===== config.mk =====
export PLATFORM = ihp-sg13g2
export DESIGN_NAME = quad_sum_peak_window
export DESIGN_NICKNAME = d
export VERILOG_FILES = /design/src/rtl/quad_sum_peak_window_pkg.sv /design/src/rtl/quad_lane_max.sv /design/src/rtl/quad_sum_peak_window.sv
export SDC_FILE = /design/constraint.sdc
export NUM_CORES = 1
export LEC_CHECK = 0
export BUFFER_PORTS_ARGS = -buffer_cell sg13g2_buf_4
export CORE_MARGIN = 22
export CORE_UTILIZATION = 45
export DETAILED_ROUTE_END_ITERATION = 8
export GPL_TIMING_DRIVEN = 0
export HOLD_SLACK_MARGIN = 0.05
export PLACE_DENSITY = 0.74
export SETUP_SLACK_MARGIN = 0.15
export SLEW_MARGIN = 20
export SYNTH_ARGS = -nofsm -noshare
export SYNTH_HDL_FRONTEND = slang
export SYNTH_SLANG_ARGS = --single-unit

===== constraint.sdc =====
create_clock -name CLK -period 7.15 [get_ports CLK]
set_input_delay 0.715 -clock CLK [delete_from_list [all_inputs] [get_ports CLK]]
set_output_delay 0.715 -clock CLK [all_outputs]
set_load 0.005 [all_outputs]

===== src/rtl/quad_sum_peak_window_pkg.sv =====
// Shared widths, lane encodings and state types for the quad-sum peak window.
package quad_sum_peak_window_pkg;

    localparam int SUM_W  = 13;
    localparam int IDX_W  = 10;
    localparam int CYC_W  = 8;
    localparam int LANE_W = 2;

    typedef logic [SUM_W-1:0]  sum_t;
    typedef logic [LANE_W-1:0] lane_t;
    typedef logic [IDX_W-1:0]  idx_t;

    localparam lane_t LANE_APB = 2'd0;
    localparam lane_t LANE_CPD = 2'd1;
    localparam lane_t LANE_EPF = 2'd2;
    localparam lane_t LANE_GPH = 2'd3;

    typedef enum logic {
        HO_IDLE,
        HO_HOLD
    } ho_state_t;

endpackage


===== src/rtl/quad_lane_max.sv =====
// Combinational 4-to-1 unsigned max; ties resolve to the lowest lane.
module quad_lane_max
    import quad_sum_peak_window_pkg::*;
(
    input  logic [SUM_W-1:0]  lane0,
    input  logic [SUM_W-1:0]  lane1,
    input  logic [SUM_W-1:0]  lane2,
    input  logic [SUM_W-1:0]  lane3,
    output logic [SUM_W-1:0]  max_val,
    output logic [LANE_W-1:0] max_lane
);

    sum_t  lo_val;
    sum_t  hi_val;
    lane_t lo_lane;
    lane_t hi_lane;

    // Strict compares only, so an equal higher lane never wins.
    always_comb begin
        lo_val  = lane0;
        lo_lane = LANE_APB;
        hi_val  = lane2;
        hi_lane = LANE_EPF;
        if (lane1 > lane0) begin
            lo_val  = lane1;
            lo_lane = LANE_CPD;
        end
        if (lane3 > lane2) begin
            hi_val  = lane3;
            hi_lane = LANE_GPH;
        end
        max_val  = lo_val;
        max_lane = lo_lane;
        if (hi_val > lo_val) begin
            max_val  = hi_val;
            max_lane = hi_lane;
        end
    end

endmodule


===== src/rtl/quad_sum_peak_window.sv =====
// Windowed peak finder over four lane sums with a holdoff-gated threshold trigger.
module quad_sum_peak_window
    import quad_sum_peak_window_pkg::*;
#(
    parameter int WINDOW  = 16,
    parameter int HOLDOFF = 4
) (
    input  logic              CLK,
    input  logic              RST,
    input  logic              VALID_IN,
    input  logic [SUM_W-1:0]  APB,
    input  logic [SUM_W-1:0]  CPD,
    input  logic [SUM_W-1:0]  EPF,
    input  logic [SUM_W-1:0]  GPH,
    input  logic [SUM_W-1:0]  THRESHOLD,
    output logic [SUM_W-1:0]  PEAK,
    output logic [IDX_W-1:0]  PEAK_IDX,
    output logic              PEAK_VALID,
    output logic              TRIGGER,
    output logic              HOLDOFF_ACTIVE
);

    localparam int CNT_W = $clog2(WINDOW);
    localparam int HO_W  = (HOLDOFF > 0) ? $clog2(HOLDOFF + 1) : 1;

    logic [1:0] rst_q;
    logic       rst_int;

    // Async assert, release synchronised to CLK.
    always_ff @(posedge CLK or posedge RST) begin
        if (RST) rst_q <= 2'b11;
        else     rst_q <= {rst_q[0], 1'b0};
    end

    assign rst_int = rst_q[1];

    sum_t  lm_val;
    lane_t lm_lane;

    quad_lane_max u_max (
        .lane0    (APB),
        .lane1    (CPD),
        .lane2    (EPF),
        .lane3    (GPH),
        .max_val  (lm_val),
        .max_lane (lm_lane)
    );

    logic [CNT_W-1:0] cnt;
    logic             cnt_last;
    logic             s1_valid;
    logic             s1_last;
    sum_t             s1_val;
    lane_t            s1_lane;
    logic [CYC_W-1:0] s1_idx;

    assign cnt_last = (cnt == CNT_W'(WINDOW - 1));

    always_ff @(posedge CLK or posedge rst_int) begin
        if (rst_int) begin
            cnt      <= '0;
            s1_valid <= 1'b0;
            s1_last  <= 1'b0;
            s1_val   <= '0;
            s1_lane  <= '0;
            s1_idx   <= '0;
        end else begin
            s1_valid <= VALID_IN;
            if (VALID_IN) begin
                s1_val  <= lm_val;
                s1_lane <= lm_lane;
                s1_idx  <= CYC_W'(cnt);
                s1_last <= cnt_last;
                cnt     <= cnt_last ? '0 : cnt + CNT_W'(1);
            end
        end
    end

    sum_t  run_max;
    idx_t  run_idx;
    logic  take;
    logic  close;
    sum_t  fin_val;
    idx_t  fin_idx;

    // Index 0 restarts the window; otherwise only a strictly larger value wins.
    assign take    = (s1_idx == '0) || (s1_val > run_max);
    assign fin_val = take ? s1_val : run_max;
    assign fin_idx = take ? {s1_idx, s1_lane} : run_idx;
    assign close   = s1_valid && s1_last;

    ho_state_t       ho_state;
    ho_state_t       ho_state_nxt;
    logic [HO_W-1:0] ho_cnt;
    logic [HO_W-1:0] ho_cnt_nxt;
    logic            trig_nxt;

    always_comb begin
        ho_state_nxt = ho_state;
        ho_cnt_nxt   = ho_cnt;
        trig_nxt     = 1'b0;
        if (close) begin
            unique case (ho_state)
                HO_IDLE: begin
                    if (fin_val >= THRESHOLD) begin
                        trig_nxt     = 1'b1;
                        ho_cnt_nxt   = HO_W'(HOLDOFF);
                        ho_state_nxt = (HOLDOFF > 0) ? HO_HOLD : HO_IDLE;
                    end
                end
                HO_HOLD: begin
                    ho_cnt_nxt = ho_cnt - HO_W'(1);
                    if (ho_cnt == HO_W'(1)) ho_state_nxt = HO_IDLE;
                end
                default: ho_state_nxt = HO_IDLE;
            endcase
        end
    end

    always_ff @(posedge CLK or posedge rst_int) begin
        if (rst_int) begin
            run_max    <= '0;
            run_idx    <= '0;
            PEAK       <= '0;
            PEAK_IDX   <= '0;
            PEAK_VALID <= 1'b0;
            TRIGGER    <= 1'b0;
            ho_state   <= HO_IDLE;
            ho_cnt     <= '0;
        end else begin
            PEAK_VALID <= close;
            TRIGGER    <= trig_nxt;
            ho_state   <= ho_state_nxt;
            ho_cnt     <= ho_cnt_nxt;
            if (s1_valid) begin
                run_max <= fin_val;
                run_idx <= fin_idx;
            end
            if (close) begin
                PEAK     <= fin_val;
                PEAK_IDX <= fin_idx;
            end
        end
    end

    assign HOLDOFF_ACTIVE = (ho_state == HO_HOLD);

endmodule


===== ihp-sg13g2_excerpts/config.mk =====
# Excerpt of ihp-sg13g2/config.mk
# The design's config.mk overrides what is set with ?=.
export DONT_USE_CELLS += \
sg13g2_lgcp_1 \
sg13g2_sighold \
sg13g2_slgcp_1 \
sg13g2_dfrbp_2
export IO_PLACER_V ?= Metal2
export IO_PLACER_H ?= Metal3
export CORE_MARGIN ?= 17.5
export PLACE_DENSITY ?= 0.65
export MIN_ROUTING_LAYER    ?= Metal2
export MAX_ROUTING_LAYER    ?= Metal5

===== ihp-sg13g2_excerpts/tech.lef =====
# Excerpt of ihp-sg13g2/lef/sg13g2_tech.lef
LAYER Metal2
  TYPE ROUTING ;
  DIRECTION VERTICAL ;
  PITCH 0.48 ;
  WIDTH 0.20 ;
END Metal2
LAYER Metal3
  TYPE ROUTING ;
  DIRECTION HORIZONTAL ;
  PITCH 0.42 ;
  WIDTH 0.20 ;
END Metal3
LAYER Metal4
  TYPE ROUTING ;
  DIRECTION VERTICAL ;
  PITCH 0.48 ;
  WIDTH 0.20 ;
END Metal4
LAYER Metal5
  TYPE ROUTING ;
  DIRECTION HORIZONTAL ;
  PITCH 0.42 ;
  WIDTH 0.20 ;
END Metal5
# Excerpt of ihp-sg13g2/lef/sg13g2_stdcell.lef
SITE CoreSite
  CLASS CORE ;
  SIZE 0.48 BY 3.78 ;
END CoreSite

===== ihp-sg13g2_excerpts/setRC.tcl =====
# Excerpt of ihp-sg13g2/setRC.tcl
# Resistance in kohm and capacitance in pF, per um of wire. Final timing uses extracted values instead.
set_layer_rc -layer Metal2 -resistance 2.53519E-03 -capacitance 1.69121E-04
set_layer_rc -layer Metal3 -resistance 1.54329E-03 -capacitance 1.82832E-04
set_layer_rc -layer Metal4 -resistance 6.31424E-04 -capacitance 1.66454E-04
set_layer_rc -layer Metal5 -resistance 6.84051E-04 -capacitance 8.57431E-05
set_wire_rc -signal -resistance 2.07259E-03 -capacitance 1.73072E-04
set_wire_rc -clock -resistance 2.48603E-03 -capacitance 1.44812E-04

===== ihp-sg13g2_excerpts/cells.lib =====
/* Parts of the Liberty data used for synthesis and timing (excerpt, values as in the source). It
   holds, for a selection of cell families, the type with the most instances after synthesis (run
   1). It also covers part of the worst setup path after layout (run 1). Delay tables are given for
   some arcs of that path. The other tables are samples, cut to their first index points. Other
   cells, attributes and tables are omitted. */
/* ihp-sg13g2/lib/sg13g2_stdcell_typ_1p20V_25C.lib */
library (sg13g2_stdcell_typ_1p20V_25C) {
  delay_model : table_lookup;
  capacitive_load_unit (1,pf);
  leakage_power_unit : "1pW";
  time_unit : "1ns";
  voltage_unit : "1V";
  nom_temperature : 25;
  nom_voltage : 1.2;
  operating_conditions (sg13g2_stdcell_typ_1p20V_25C) {
    process : 1;
    temperature : 25;
    voltage : 1.2;
  }
  lu_table_template (TIMING_DELAY_7x7ds1) {
    variable_1 : input_net_transition;
    variable_2 : total_output_net_capacitance;
  }
  power_lut_template (passive_POWER_7x1ds1) {
    variable_1 : input_transition_time;
  }
  cell (sg13g2_a21oi_2) {
    area : 14.5152;
    pin (Y) {
      direction : "output";
      function : "!((A1*A2)+B1)";
      timing () {
        related_pin : "A2";
        timing_sense : negative_unate;
        timing_type : combinational;
        cell_rise (TIMING_DELAY_7x7ds1) {
          index_1 ("0.0186, 0.0966, 0.174, 0.3294, 0.6408, 1.263, 2.5074");
          index_2 ("0.001, 0.0468, 0.078, 0.1296, 0.216, 0.36, 0.6");
          values ( \
            "0.0509954, 0.185723, 0.276053, 0.425305, 0.674506, 1.09062, 1.78287", \
            "0.0785486, 0.218856, 0.309313, 0.458601, 0.708429, 1.12431, 1.81796", \
            "0.0945351, 0.246691, 0.338073, 0.487466, 0.737381, 1.15398, 1.84574", \
            "0.115043, 0.29586, 0.39299, 0.545452, 0.796008, 1.21197, 1.90491", \
            "0.139365, 0.374467, 0.487033, 0.653668, 0.913164, 1.33236, 2.02566", \
            "0.166534, 0.485578, 0.62723, 0.82579, 1.11708, 1.55978, 2.26214", \
            "0.203125, 0.633946, 0.824522, 1.08217, 1.43557, 1.9471, 2.70491" \
          );
        }
      }
    }
    pin (A1) {
      direction : "input";
      capacitance : 0.00581304;
      rise_capacitance : 0.00575811;
      fall_capacitance : 0.00586796;
    }
    pin (A2) {
      direction : "input";
      capacitance : 0.00608028;
      rise_capacitance : 0.00617136;
      fall_capacitance : 0.0059892;
    }
    pin (B1) {
      direction : "input";
      capacitance : 0.00564011;
      rise_capacitance : 0.00578165;
      fall_capacitance : 0.00549856;
    }
  }
  cell (sg13g2_buf_16) {
    area : 45.36;
    pin (X) {
      direction : "output";
      function : "A";
      timing () {
        related_pin : "A";
        timing_sense : positive_unate;
        timing_type : combinational;
        cell_rise (TIMING_DELAY_7x7ds1) {
          index_1 ("0.0186, 0.0966, 0.174, 0.3294, 0.6408, 1.263, 2.5074");
          index_2 ("0.001, 0.3744, 0.624, 1.0368, 1.728, 2.88, 4.8");
          values ( \
            "0.0559696, 0.129942, 0.174003, 0.246122, 0.366899, 0.567565, 0.901839", \
            "0.09361, 0.168776, 0.212744, 0.284899, 0.405533, 0.606663, 0.940961", \
            "0.118026, 0.195208, 0.238981, 0.311206, 0.431669, 0.632459, 0.966917", \
            "0.153532, 0.234971, 0.278392, 0.350112, 0.470125, 0.670778, 1.00496", \
            "0.20233, 0.294003, 0.336776, 0.408536, 0.527923, 0.72739, 1.06152", \
            "0.267844, 0.375442, 0.419163, 0.490642, 0.60992, 0.808407, 1.14129", \
            "0.357741, 0.487835, 0.534002, 0.609052, 0.728364, 0.926306, 1.25873" \
          );
        }
      }
    }
    pin (A) {
      direction : "input";
      capacitance : 0.0170499;
      rise_capacitance : 0.0173358;
      fall_capacitance : 0.016764;
    }
  }
  cell (sg13g2_dfrbpq_1) {
    area : 48.9888;
    cell_leakage_power : 510.516;
    pin (Q) {
      direction : "output";
      function : "IQ";
    }
    pin (CLK) {
      direction : "input";
      capacitance : 0.00276968;
      rise_capacitance : 0.00296935;
      fall_capacitance : 0.00253673;
      internal_power () {
        rise_power (passive_POWER_7x1ds1) {
          index_1 ("0.0186, 0.0966, 0.174");
          values ( \
            "0.0110468, 0.0106605, 0.0106869" \
          );
        }
      }
    }
    pin (D) {
      direction : "input";
      capacitance : 0.00141962;
      rise_capacitance : 0.00140953;
      fall_capacitance : 0.00142972;
    }
    pin (RESET_B) {
      direction : "input";
      capacitance : 0.00508666;
      rise_capacitance : 0.00509659;
      fall_capacitance : 0.00507838;
    }
    ff (IQ,IQN) {
      clear : "RESET_B'";
      clocked_on : "CLK";
      next_state : "D";
    }
  }
  cell (sg13g2_inv_1) {
    area : 5.4432;
    cell_leakage_power : 63.0032;
    pin (Y) {
      direction : "output";
      function : "!(A)";
    }
    pin (A) {
      direction : "input";
      capacitance : 0.00286745;
      rise_capacitance : 0.0029192;
      fall_capacitance : 0.00281571;
    }
  }
  cell (sg13g2_mux2_1) {
    area : 18.144;
    cell_leakage_power : 246.339;
    pin (X) {
      direction : "output";
      function : "(!S*A0)+(S*A1)";
    }
    pin (A0) {
      direction : "input";
      capacitance : 0.00278055;
      rise_capacitance : 0.00282301;
      fall_capacitance : 0.00273808;
    }
    pin (A1) {
      direction : "input";
      capacitance : 0.00288461;
      rise_capacitance : 0.0029269;
      fall_capacitance : 0.00284232;
    }
    pin (S) {
      direction : "input";
      capacitance : 0.00505031;
      rise_capacitance : 0.00509659;
      fall_capacitance : 0.00500403;
    }
  }
  cell (sg13g2_o21ai_1) {
    area : 9.072;
    cell_leakage_power : 126.64;
    pin (Y) {
      direction : "output";
      function : "!((A1+A2)*B1)";
    }
    pin (A1) {
      direction : "input";
      capacitance : 0.00337155;
      rise_capacitance : 0.00346418;
      fall_capacitance : 0.00327892;
    }
    pin (A2) {
      direction : "input";
      capacitance : 0.0033406;
      rise_capacitance : 0.00352754;
      fall_capacitance : 0.00315366;
    }
    pin (B1) {
      direction : "input";
      capacitance : 0.00320963;
      rise_capacitance : 0.00329962;
      fall_capacitance : 0.00311964;
    }
  }
}

# Cells and area after synthesis (run 1), for the excerpt's cell types
# synth_cells_by_type
cell_type	n	total_area_um2
mux2_1	88	1596.7
dfrbpq_1	79	3870.1
inv_1	64	348.4
o21ai_1	51	462.7
buf_16	2	90.7
a21oi_2	1	14.5
other types (31)	320	3350.4
total	605	9733.5

# Slew, load and delay along the final worst setup path (run 1)
# Extracted parasitics: loads include the wires, and delays are computed at the effective capacitance, not at the whole load.
# layout_launch
path_kind	input-to-reg
input_arrival_ns	0.7150
# layout_path_arcs
cell_type	arc	edges	wire_delay_in_ns	input_slew_ns	fanout	load_cap_pF	cell_delay_ns	out_arrival_ns
buf_4	A->X	rise->rise	0.0001	0.0002	4	0.0184	0.0751	0.7902
nand2b_1	A_N->Y	rise->rise	0.0002	0.0339	2	0.0076	0.0778	0.8682
and4_1	C->X	rise->rise	0.0001	0.0452	3	0.0147	0.1963	1.0645
and4_1	B->X	rise->rise	0.0002	0.0824	1	0.0054	0.1679	1.2326
a22oi_1	A2->Y	rise->fall	0.0000	0.0469	1	0.0107	0.1016	1.3342
a21oi_2	A2->Y	fall->rise	0.0001	0.1025	4	0.0263	0.1576	1.4920
buf_8	A->X	rise->rise	0.0002	0.1334	3	0.0194	0.1128	1.6050
buf_1	A->X	rise->rise	0.0001	0.0284	8	0.0607	0.2233	1.8284
mux2_1	S->X	rise->fall	0.0001	0.2511	2	0.0137	0.2457	2.0742
xnor2_1	A->Y	fall->rise	0.0002	0.0653	1	0.0065	0.1039	2.1783
nand4_1	A->Y	rise->fall	0.0001	0.0971	2	0.0089	0.1488	2.3272
or3_1	C->X	fall->fall	0.0000	0.1357	2	0.0145	0.1987	2.5260
or4_1	D->X	fall->fall	0.0002	0.0698	1	0.0039	0.1690	2.6952
o21ai_1	B1->Y	fall->rise	0.0000	0.0442	1	0.0094	0.0654	2.7606
buf_8	A->X	rise->rise	0.0001	0.1269	5	0.0420	0.1196	2.8802
buf_16	A->X	rise->rise	0.0006	0.0375	3	0.0196	0.0688	2.9497
buf_1	A->X	rise->rise	0.0000	0.0197	8	0.0629	0.2249	3.1746
mux2_1	S->X	rise->fall	0.0020	0.2602	1	0.0078	0.2301	3.4068
mux2_1	A1->X	fall->fall	0.0001	0.0479	1	0.0017	0.1112	3.5182
# layout_capture
arrival_time_ns	3.5182
required_time_ns	7.3233
slack_ns	3.8052

==> qor.yml, run 1 <==
final_layout:
  diodes: 0
  final_nets: 812
  syn_to_final_growth_pct: 23.63
  drive_gt1_frac: 0.1911
  layout.cells.non_filler: 743
  final_area_mm2: 0.01203
sta:
  final.min_clock_period_ps: 3345
  slew_headroom: 0.7084
  fin_ws_ps: 3805
  tns_ps: 0
  slew_violations: 0
  drv_fanout: 1
  setup_violations: 0
  fmax_ghz: 0.2990
  worst_pin_slew_ps: 731.1
  finClkSkew_ps: 9.094
  rsz0062_at_grt: "false"
  timing_hold_violations_final: 0
  period_share: 0.4678
cts:
  htreeDepth: 4
  cts_max_path_buffers: 2
  clkLatencyLatePin_ps: 290
  post-cts-setup-buffer-count: 0
  ctsResizeCount: 0
  cts_tree: "built"
  root_buffer: "buf_8"
  cts.sinks: 79
  numCtsBuffers: 17
  ctsHoldBuffers: 0
  path_clk_slew_ps: 30
placed_design:
  postPlaceCellArea_mm2: 0.01128
  port_buffers: 93
  gp_congestion: 0.5742
  placed_cells: 725
  pre_cts_ws_ps: 3516
  detailed_place_hpwl_um: 17100
floorplan:
  coreArea_mm2: 0.02110
  start_util: 0.4614
  std_cell_rows: 38
  ios: 94
  die_y_um: 191.1
  die_w_um: 191.1
  taps: 0
  die-area_mm2: 0.03651
logic_synthesis:
  netlist_top_cells_area: "dfrbpq_1 (40%), mux2_1 (16%), o21ai_1 (4.8%)"
  netlist_top_cells_count: "mux2_1 (88), dfrbpq_1 (79), inv_1 (64)"
  synth.largest_area_cell: "dfrbpq_1"
  synth.top_cell.area_share: 0.3976
  postSynthAreaPerCell_um2: 16.09
  synthesis.area_mm2: 0.009734
  synth_most_common_cell: "mux2_1"
  netlist_instances: 605
  synth_fp_nets: 673
  ys_warn_count: 1
  ys_seq_elements: 79
  yosysSeqAreaShare: 0.3976
  synth_cell_types: 37
  synthFlopType: "dfrbpq_1"
setup_path:
  crit_arrival_ps: 3520
  cp-end-kind: "flip-flop"
  critPathMaxFanout: 8
  critPathLaunchType: "input port"
  crit_required_ps: 7320
  worstSetupPathType: "input port to flip-flop"
routing:
  antenna_left: 0
  drt_pass1_iterations: 4
  drt_iter0_markers: 245
  wl_um: 20610
  wl_per_cell_um: 27.73
  route.detailed.drc: 0
  num_vias: 4800
  detail_route.vias_per_cell: 6.460
outcome:
  violations: "max-fanout violations"
  outcome: "finished with violations"
grt:
  antenna_found_initial: 0
  grt_pass1_vias: 4878
  grt_overflow: 0
  grt_usage: 0.07676
  grt_max_degree: 17
  grt_pass1_wl_um: 32280
pwr:
  finalPower_w: 0.002117
  leakagePower_nw: 655.4
  powerDensity_mw_per_mm2: 175.9
  ir_drop_mv: 2.045
flow_run:
  drv_cap: 0
min_path:
  holdCritPathClass: "flip-flop to flip-flop"
-- flip-flops by register name, indices dropped and copies added (netlist names) --
signal          cells
rst_q               2
HOLDOFF_ACTIVE      1
s1_idx              4
s1_last             1
PEAK_IDX           10
TRIGGER             1
cnt                 4
s1_val             13
PEAK               13
s1_valid            1
s1_lane             2
PEAK_VALID          1
run_max            13
ho_cnt              3
run_idx            10
-- placed cells by master, fill, tap and decap left out, types with 2 or more instances in the layout --
cell,instances
a21oi_1,27
a221oi_1,6
dfrbpq_1,79
buf_1,40
buf_8,4
buf_4,95
nor2_1,25
xor2_1,9
nor3_1,7
mux2_1,88
buf_2,2
nor2b_1,32
a22oi_1,20
nand3_1,14
and3_1,4
nor4_2,2
nand2_1,36
nor2b_2,2
nor4_1,9
or3_1,3
or2_1,6
nand4_1,14
mux2_2,15
nand2b_1,30
xnor2_1,20
or4_1,3
inv_1,65
o21ai_1,51
a21o_1,3
buf_16,18
and2_1,7
and4_1,2
-- per-stage QoR --
| step | hold WS, ps | utilization |
|---|---|---|
| after CTS | 195.5 | 0.5704 |
| final | 193.6 | 0.5704 |
| after detailed placement | 187.7 | 0.5347 |
| after global routing | 201.2 | 0.5704 |
| after global placement | 186.7 | 0.5254 |
| after floorplan | 183.6 | - |
-- final cells by class --
class	count	area, um2
clock inverters	1	5.443
clock buffers	17	749.3
plain buffers	22	303.0
tie cells	1	7.258
flip-flops and latches	79	3870
repair buffers	120	1546
fillers	1138	9063
multi-input cells	438	5198
inverters	65	355.6
-- power breakdown --
| group | switching [W] | total [W] | internal [W] |
|---|---|---|---|
| registers | 0.0000854 | 0.000912 | 0.000827 |
| logic | 0.000330 | 0.000732 | 0.000402 |
| clock network | 0.000138 | 0.000473 | 0.000335 |
| total | 0.000554 | 0.00212 | 0.00156 |
-- final timing paths --
kind,slack (ps),from,endpoint,depth (start not counted)
max,3810,CPD[10],s1_val[5],19
min reg2reg,190,rst_q[0],rst_q[1],0
min in group asynchronous,600,rst_q[1],s1_idx[1],2
max reg2reg,4370,s1_val[10],run_max[2],15
max in group asynchronous,5970,rst_q[1],run_max[11],4
min,190,rst_q[0],rst_q[1],0
-- logic make-up (layout without fill, tap and decap cells) --
| kind of cell | Yosys count | in the layout | synth area share |
|---|---|---|---|
| AOI/OAI and AO/OA | 108 | 108 | 0.1093 |
| DFF | 79 | 79 | 0.3976 |
| and+or+nand+nor | 198 | 198 | 0.1866 |
| buffers and inverters | 87 | 225 | 0.06767 |
| muxes | 103 | 103 | 0.1948 |
| other | 1 | 1 | 0.0007456 |
| xor gates and xnor gates | 29 | 29 | 0.04325 |
-- metal layers --
layer / vias up / wire (um) / track usage
Metal1: 2448 / - / -
Metal4: 2 / 1012 / 0.002710
Metal2: 2171 / 9994 / 0.1874
Metal5: - / 13 / 0
Metal3: 179 / 9584 / 0.1244
-- critical path, stage by stage --
cell and delay, ps:
buf_4 80, nand2b_1 80, and4_1 200, and4_1 170, a22oi_1 100, a21oi_2 160, buf_8 110, buf_1 220
mux2_1 250, xnor2_1 100, nand4_1 150, or3_1 200, or4_1 170, o21ai_1 70, buf_8 120, buf_16 70
buf_1 220, mux2_1 230, mux2_1 110
No activity file was read; power rests on OpenSTA's default activity.
==> run 2: changes to the inputs <==
==> constraint.sdc (replaced) <==
create_clock -name CLK -period 3.25 [get_ports CLK]
set_input_delay 0.325 -clock CLK [delete_from_list [all_inputs] [get_ports CLK]]
set_output_delay 0.325 -clock CLK [all_outputs]
set_load 0.005 [all_outputs]
==> run 2 against run 1 <==
The run still ends with max-fanout violations unresolved. Design area about the same. Critical endpoint unchanged. Die area is the same. Non-clock buffer count is the same. Via count is essentially flat. Critical path depth is the same. Critical path type unchanged.
==> qor.yml, run 2 (same netlist as run 1, synthesis figures left out) <==
setup_path:
  critPathLaunchType: "input port"
  crit_arrival_ps: 3030  # -490 ps
  r2r_slack_ps: 470  # -3900 ps
  critPathCapture: "s1_val[5]"
  ff2ff_path_depth: 15  # unchanged
  regToRegStartpoint: "s1_val[10]"
  critPathMaxFanout: 8  # unchanged
  r2r-end: "run_max[2]"
  cp-startpoint: "CPD[10]"
  cp-end-kind: "flip-flop"
  crit_required_ps: 3420  # -3900 ps
  worstSetupPathType: "input port to flip-flop"
sta:
  finClkSkew_ps: 9.102  # +0.008130 ps
  fmax_ghz: 0.3506
  slew_violations: 0  # unchanged
  hold_slack_ps: 126.7  # -66.83 ps
  setup_violations: 0  # unchanged
  worst_pin_slew_ps: 731.1  # +0.0005960 ps
  timing_hold_violations_final: 0  # unchanged
  period_share: 0.8777
  final.min_clock_period_ps: 2852
  tns_ps: 0  # unchanged
  slew_headroom: 0.7084  # unchanged
  rsz0062_at_grt: "false"
  drv_fanout: 1  # unchanged
final_layout:
  drive_gt1_frac: 0.1925  # +0.001346
  diodes: 0  # unchanged
  ff_latch_area_mm2: 0.003870  # unchanged
  syn_to_final_growth_pct: 23.65  # about the same
  fillers: 1138  # unchanged
  final_area_mm2: 0.01204  # about the same
  final_cell_mix: "buf_4 (95), mux2_1 (88), dfrbpq_1 (79)"
  top_regs: "PEAK (13), run_max (13), s1_val (13)"
  post-route-util: 0.5705  # about the same
  final_nets: 812  # unchanged
  layout.cells.non_filler: 743  # unchanged
  multi_input_area_mm2: 0.005198  # unchanged
  final_common_cell: "buf_4"
cts:
  path_clk_slew_ps: 30  # about the same
  cts.sinks: 79  # unchanged
  clkLatencyLatePin_ps: 290  # about the same
  root_buffer: "buf_8"
  numCtsBuffers: 17  # unchanged
  htreeDepth: 4  # unchanged
  ctsHoldBuffers: 0  # unchanged
  cts_tree: "built"
  cts_max_path_buffers: 2  # unchanged
floorplan:
  taps: 0  # unchanged
  ios: 94  # unchanged
  die-area_mm2: 0.03651  # unchanged
  coreArea_mm2: 0.02110  # unchanged
  std_cell_rows: 38  # unchanged
  die_w_um: 191.1  # unchanged
  die_y_um: 191.1  # unchanged
  start_util: 0.4614  # unchanged
grt:
  grt_overflow: 0  # unchanged
  grt_pass1_vias: 4878  # unchanged
  grt_max_degree: 17  # unchanged
  antenna_found_initial: 0  # unchanged
  grt_usage: 0.07676  # unchanged
  grt_pass1_wl_um: 32280  # unchanged
routing:
  detail_route.vias_per_cell: 6.459  # about the same
  drt_pass1_iterations: 4  # unchanged
  num_vias: 4799  # -0.021%
  antenna_left: 0  # unchanged
  drt_iter0_markers: 250  # +2.0%
  route.detailed.drc: 0  # unchanged
  wl_um: 20610  # about the same
  wl_per_cell_um: 27.74  # about the same
flow_run:
  drv_cap: 0  # unchanged
outcome:
  violations: "max-fanout violations"
  outcome: "finished with violations"
pwr:
  powerDensity_mw_per_mm2: 387.0  # +120%
  leakagePower_nw: 655.5  # about the same
  ir_drop_mv: 6.890  # +240%
min_path:
  holdCritPathClass: "input port to flip-flop"
placed_design:
  placed_cells: 725  # unchanged
  port_buffers: 93  # unchanged
  gp_congestion: 0.5742  # unchanged
  postPlaceCellArea_mm2: 0.01128  # unchanged
  detailed_place_hpwl_um: 17100  # unchanged
==> run 2: final cells by class <==
| class | count | area share |
|---|---|---|
| multi-input cells | 438 | 0.4319 |
| flip-flops and latches | 79 | 0.3215 |
| repair buffers | 120 | 0.1286 |
| clock buffers | 17 | 0.06226 |
| inverters | 65 | 0.02954 |
| plain buffers | 22 | 0.02517 |
| tie cells | 1 | 0.0006030 |
| clock inverters | 1 | 0.0004522 |
==> run 2: worst min-delay path by stage <==
stage	startpoint	to	slack, ps	cells past startpoint
3_5_place_dp	rst_q[0]	rst_q[1]	190	0
5_1_grt	VALID_IN	s1_valid	110	1
4_1_cts	VALID_IN	s1_valid	120	1
2_1_floorplan	rst_q[0]	rst_q[1]	180	0
6_report	VALID_IN	s1_valid	130	1
3_3_place_gp	rst_q[0]	rst_q[1]	190	0
==> run 2: metal layers <==
layer   track usage  routed length [um]  vias up
Metal4     0.002710                 965        2
Metal2       0.1874               10040     2178
Metal1            -                   -     2445
Metal5            0                  13        -
Metal3       0.1244                9589      174
==> run 2: worst max-delay path: stages <==
cell      delay, ps
buf_4            80
nand2b_1         80
and4_1          200
and4_1          170
a22oi_1         100
a21oi_2         160
buf_8           110
buf_1           220
mux2_1          250
xnor2_1         110
nand4_1         150
or3_1           200
or4_1           170
o21ai_1          70
buf_8           120
buf_16           70
buf_2           150
mux2_1          200
mux2_1          110
==> run 2: what timing repair did <==
| action | 4_1_cts | 5_1_grt |
|---|---|---|
| gates resized for setup | 0 | 1 |
| setup endpoints to repair | 0 | 7 |
| setup buffers | 0 | 0 |
==> run 2: stage by stage <==
stage / power, W / worst slack [ps]
after floorplan: 0.003084 / 827.0
after global placement: 0.003536 / 578.4
after detailed placement: 0.003626 / 6.111
after CTS: 0.004682 / 318.3
after global routing: 0.004899 / 211.8
final: 0.004659 / 397.5
==> run 2: power breakdown <==
group / switching, W / total [W] / internal [W]
registers: 0.000188 / 0.00201 / 0.00182
clock network: 0.000303 / 0.00104 / 0.000736
logic: 0.000727 / 0.00161 / 0.000884
==> run 3: changes to the inputs <==
--- a/config.mk
+++ b/config.mk
@@ -6,12 +6,11 @@
 export NUM_CORES = 1
 export LEC_CHECK = 0
 export BUFFER_PORTS_ARGS = -buffer_cell sg13g2_buf_4
-export CORE_MARGIN = 22
 export CORE_UTILIZATION = 45
 export DETAILED_ROUTE_END_ITERATION = 8
 export GPL_TIMING_DRIVEN = 0
 export HOLD_SLACK_MARGIN = 0.05
-export PLACE_DENSITY = 0.74
+export PLACE_DENSITY = 0.77
 export SETUP_SLACK_MARGIN = 0.15
 export SLEW_MARGIN = 20
 export SYNTH_ARGS = -nofsm -noshare
==> constraint.sdc (replaced) <==
create_clock -name CLK -period 2.36 [get_ports CLK]
set_input_delay 0.236 -clock CLK [delete_from_list [all_inputs] [get_ports CLK]]
set_output_delay 0.236 -clock CLK [all_outputs]
set_load 0.005 [all_outputs]
==> run 3 against run 2 <==
The run ends with max-fanout violations, negative setup slack unresolved. Design area is 5.2% higher. Via count is 3.3% higher. Core utilization up 3.1 points. Global-route usage rose by 0.68 points. Non-clock buffer count increased by 30. Wire length is 0.61% higher. Critical endpoint is now s1_val[7]. Highest routed layer unchanged. Combinational power grew 50%. Sequential power rose by 38%.
==> qor.yml, run 3 (same netlist as run 1, synthesis figures left out) <==
setup_path:
  critPathLaunchType: "input port"
  worstSetupPathType: "input port to flip-flop"
  cp-end-kind: "flip-flop"
  crit_arrival_ps: 2540  # -490 ps
  crit_required_ps: 2530  # -890 ps
  critPathMaxFanout: 8  # unchanged
sta:
  tns_ps: -20.48  # -20.48 ps
  final.min_clock_period_ps: 2368
  setup_violations: 3  # +3
  drv_fanout: 1  # unchanged
  period_share: 1.004
  fin_ws_ps: -8.398  # -405.9 ps
  slew_headroom: 0.8433  # +0.1349
  rsz0062_at_grt: "true"
  finClkSkew_ps: 12.48  # +3.381 ps
  slew_violations: 0  # unchanged
  timing_hold_violations_final: 0  # unchanged
  worst_pin_slew_ps: 392.9  # -338.1 ps
  fmax_ghz: 0.4222
final_layout:
  layout.cells.non_filler: 773  # +4.0%
  final_cell_mix: "buf_4 (93), mux2_1 (88), dfrbpq_1 (79)"
  final_nets: 842  # +3.7%
  drive_gt1_frac: 0.2199  # +0.02746
  syn_to_final_growth_pct: 30.05
  diodes: 0  # unchanged
  fillers: 1049  # -7.8%
  top_regs: "PEAK (13), run_max (13), s1_val (13)"
  final_common_cell: "buf_4"
grt:
  grt_overflow: 0  # unchanged
  antenna_found_initial: 0  # unchanged
  grt_pass1_vias: 5018  # +2.9%
  grt_usage: 0.08358  # +0.006820
  grt_pass1_wl_um: 32530  # +0.78%
  grt_max_degree: 17  # unchanged
placed_design:
  placed_cells: 725  # unchanged
  port_buffers: 93  # unchanged
  detailed_place_hpwl_um: 16360  # -4.3%
  gp_congestion: 0.5687  # -0.96%
floorplan:
  die-area_mm2: 0.03315  # -9.2%
  die_w_um: 182.1  # -4.7%
  die_y_um: 182.1  # -4.7%
  taps: 0  # unchanged
  coreArea_mm2: 0.02103  # -0.33%
  ios: 94  # unchanged
  std_cell_rows: 38  # unchanged
  start_util: 0.4629  # +0.001513
pwr:
  finalPower_w: 0.006635  # +42%
  leakagePower_nw: 633.2  # -3.4%
  powerDensity_mw_per_mm2: 524.1  # +35%
  ir_drop_mv: 9.384  # +36%
cts:
  cts_max_path_buffers: 2  # unchanged
  root_buffer: "buf_8"
  cts_tree: "built"
  htreeDepth: 4  # unchanged
  cts.sinks: 79  # unchanged
  numCtsBuffers: 17  # unchanged
  path_clk_slew_ps: 30  # about the same
  clkLatencyLatePin_ps: 290  # about the same
routing:
  route.detailed.drc: 0  # unchanged
  detail_route.vias_per_cell: 6.415  # -0.68%
  drt_iter0_markers: 293  # +17%
  wl_um: 20740  # +0.61%
  antenna_left: 0  # unchanged
  drt_pass1_iterations: 5  # +1
  num_vias: 4959  # +3.3%
  wl_per_cell_um: 26.82  # -3.3%
flow_run:
  drv_cap: 0  # unchanged
min_path:
  holdCritPathClass: "input port to asynchronous set/reset pin"
outcome:
  violations: "max-fanout violations, negative setup slack"
  outcome: "finished with violations"
[run 3: changes by cell type in the layout (fill, tap and decap cells not counted), sizes merged]
cell | previous run | this run
dlygate4sd3 | 0 | 1
buf | 159 | 188
[run 3: final timing paths]
kind / startpoint / endpoint / slack [ps] / cells after the start
worst min-delay path: RST / rst_q[1] / 160 / 2
worst min register to register: rst_q[0] / rst_q[1] / 190 / 0
max in group asynchronous: rst_q[1] / s1_val[5] / 1130 / 4
worst max-delay path: EPF[11] / s1_val[7] / -8 / 19
worst max register to register: s1_val[10] / ho_cnt[0] / 200 / 16
min in group CLK: rst_q[0] / rst_q[1] / 190 / 0
[run 3: layer usage]
layer   GRT usage  vias to the layer above  share of wire  routed length, um
Metal1          -                     2498              -                  -
Metal2     0.2048                     2248           0.48               9988
Metal3     0.1325                      205           0.45               9421
Metal4   0.005553                        8          0.063               1301
Metal5          0                        -         0.0011                 23
[run 3: per-stage QoR]
step	hold slack, ps	cell area, um2	setup slack (ps)	util
floorplan	183.6	9734	113.3	-
global placement	186.7	11080	-155.7	0.5271
detailed placement	186.5	11280	-723.3	0.5364
CTS	153.6	12450	-39.03	0.5921
global route	129.4	12660	-164.3	0.6020
finish	159.0	12660	-8.398	0.6020
[run 3: timing repair]
| item | 4_1_cts | 5_1_grt |
|---|---|---|
| resized for setup | 35 | 14 |
| hold buffers | 1 | 0 |
| endpoints found under the setup margin | 47 | 26 |
| pin swaps | 10 | 25 |
| setup buffers | 15 | 14 |
| hold endpoints to repair | 1 | 0 |
[run 3: final cells by class]
cell class              instances  area, um2  area share
multi-input cells             438       5298      0.4185
clock inverters                 1      5.443   0.0004300
flip-flops and latches         79       3870      0.3057
plain buffers                  22      326.6     0.02580
tie cells                       1      7.258   0.0005733
inverters                      65      355.6     0.02809
clock buffers                  17      749.3     0.05919
repair buffers                150       2047      0.1617
[run 3: where the power goes]
part           internal [W]  switching, W
registers           0.00250      0.000274
logic               0.00137       0.00105
clock network       0.00101      0.000421
total               0.00489       0.00174
[run 3: critical path: stages]
cell	delay (ps)
buf_4	80
nand2b_1	80
nand4_1	140
nor4_2	190
a221oi_1	120
o21ai_1	90
buf_8	120
buf_8	70
mux2_2	200
xnor2_1	90
nand4_1	170
or3_1	200
or4_1	170
o21ai_1	70
buf_8	110
buf_16	70
buf_16	70
mux2_1	160
mux2_1	110
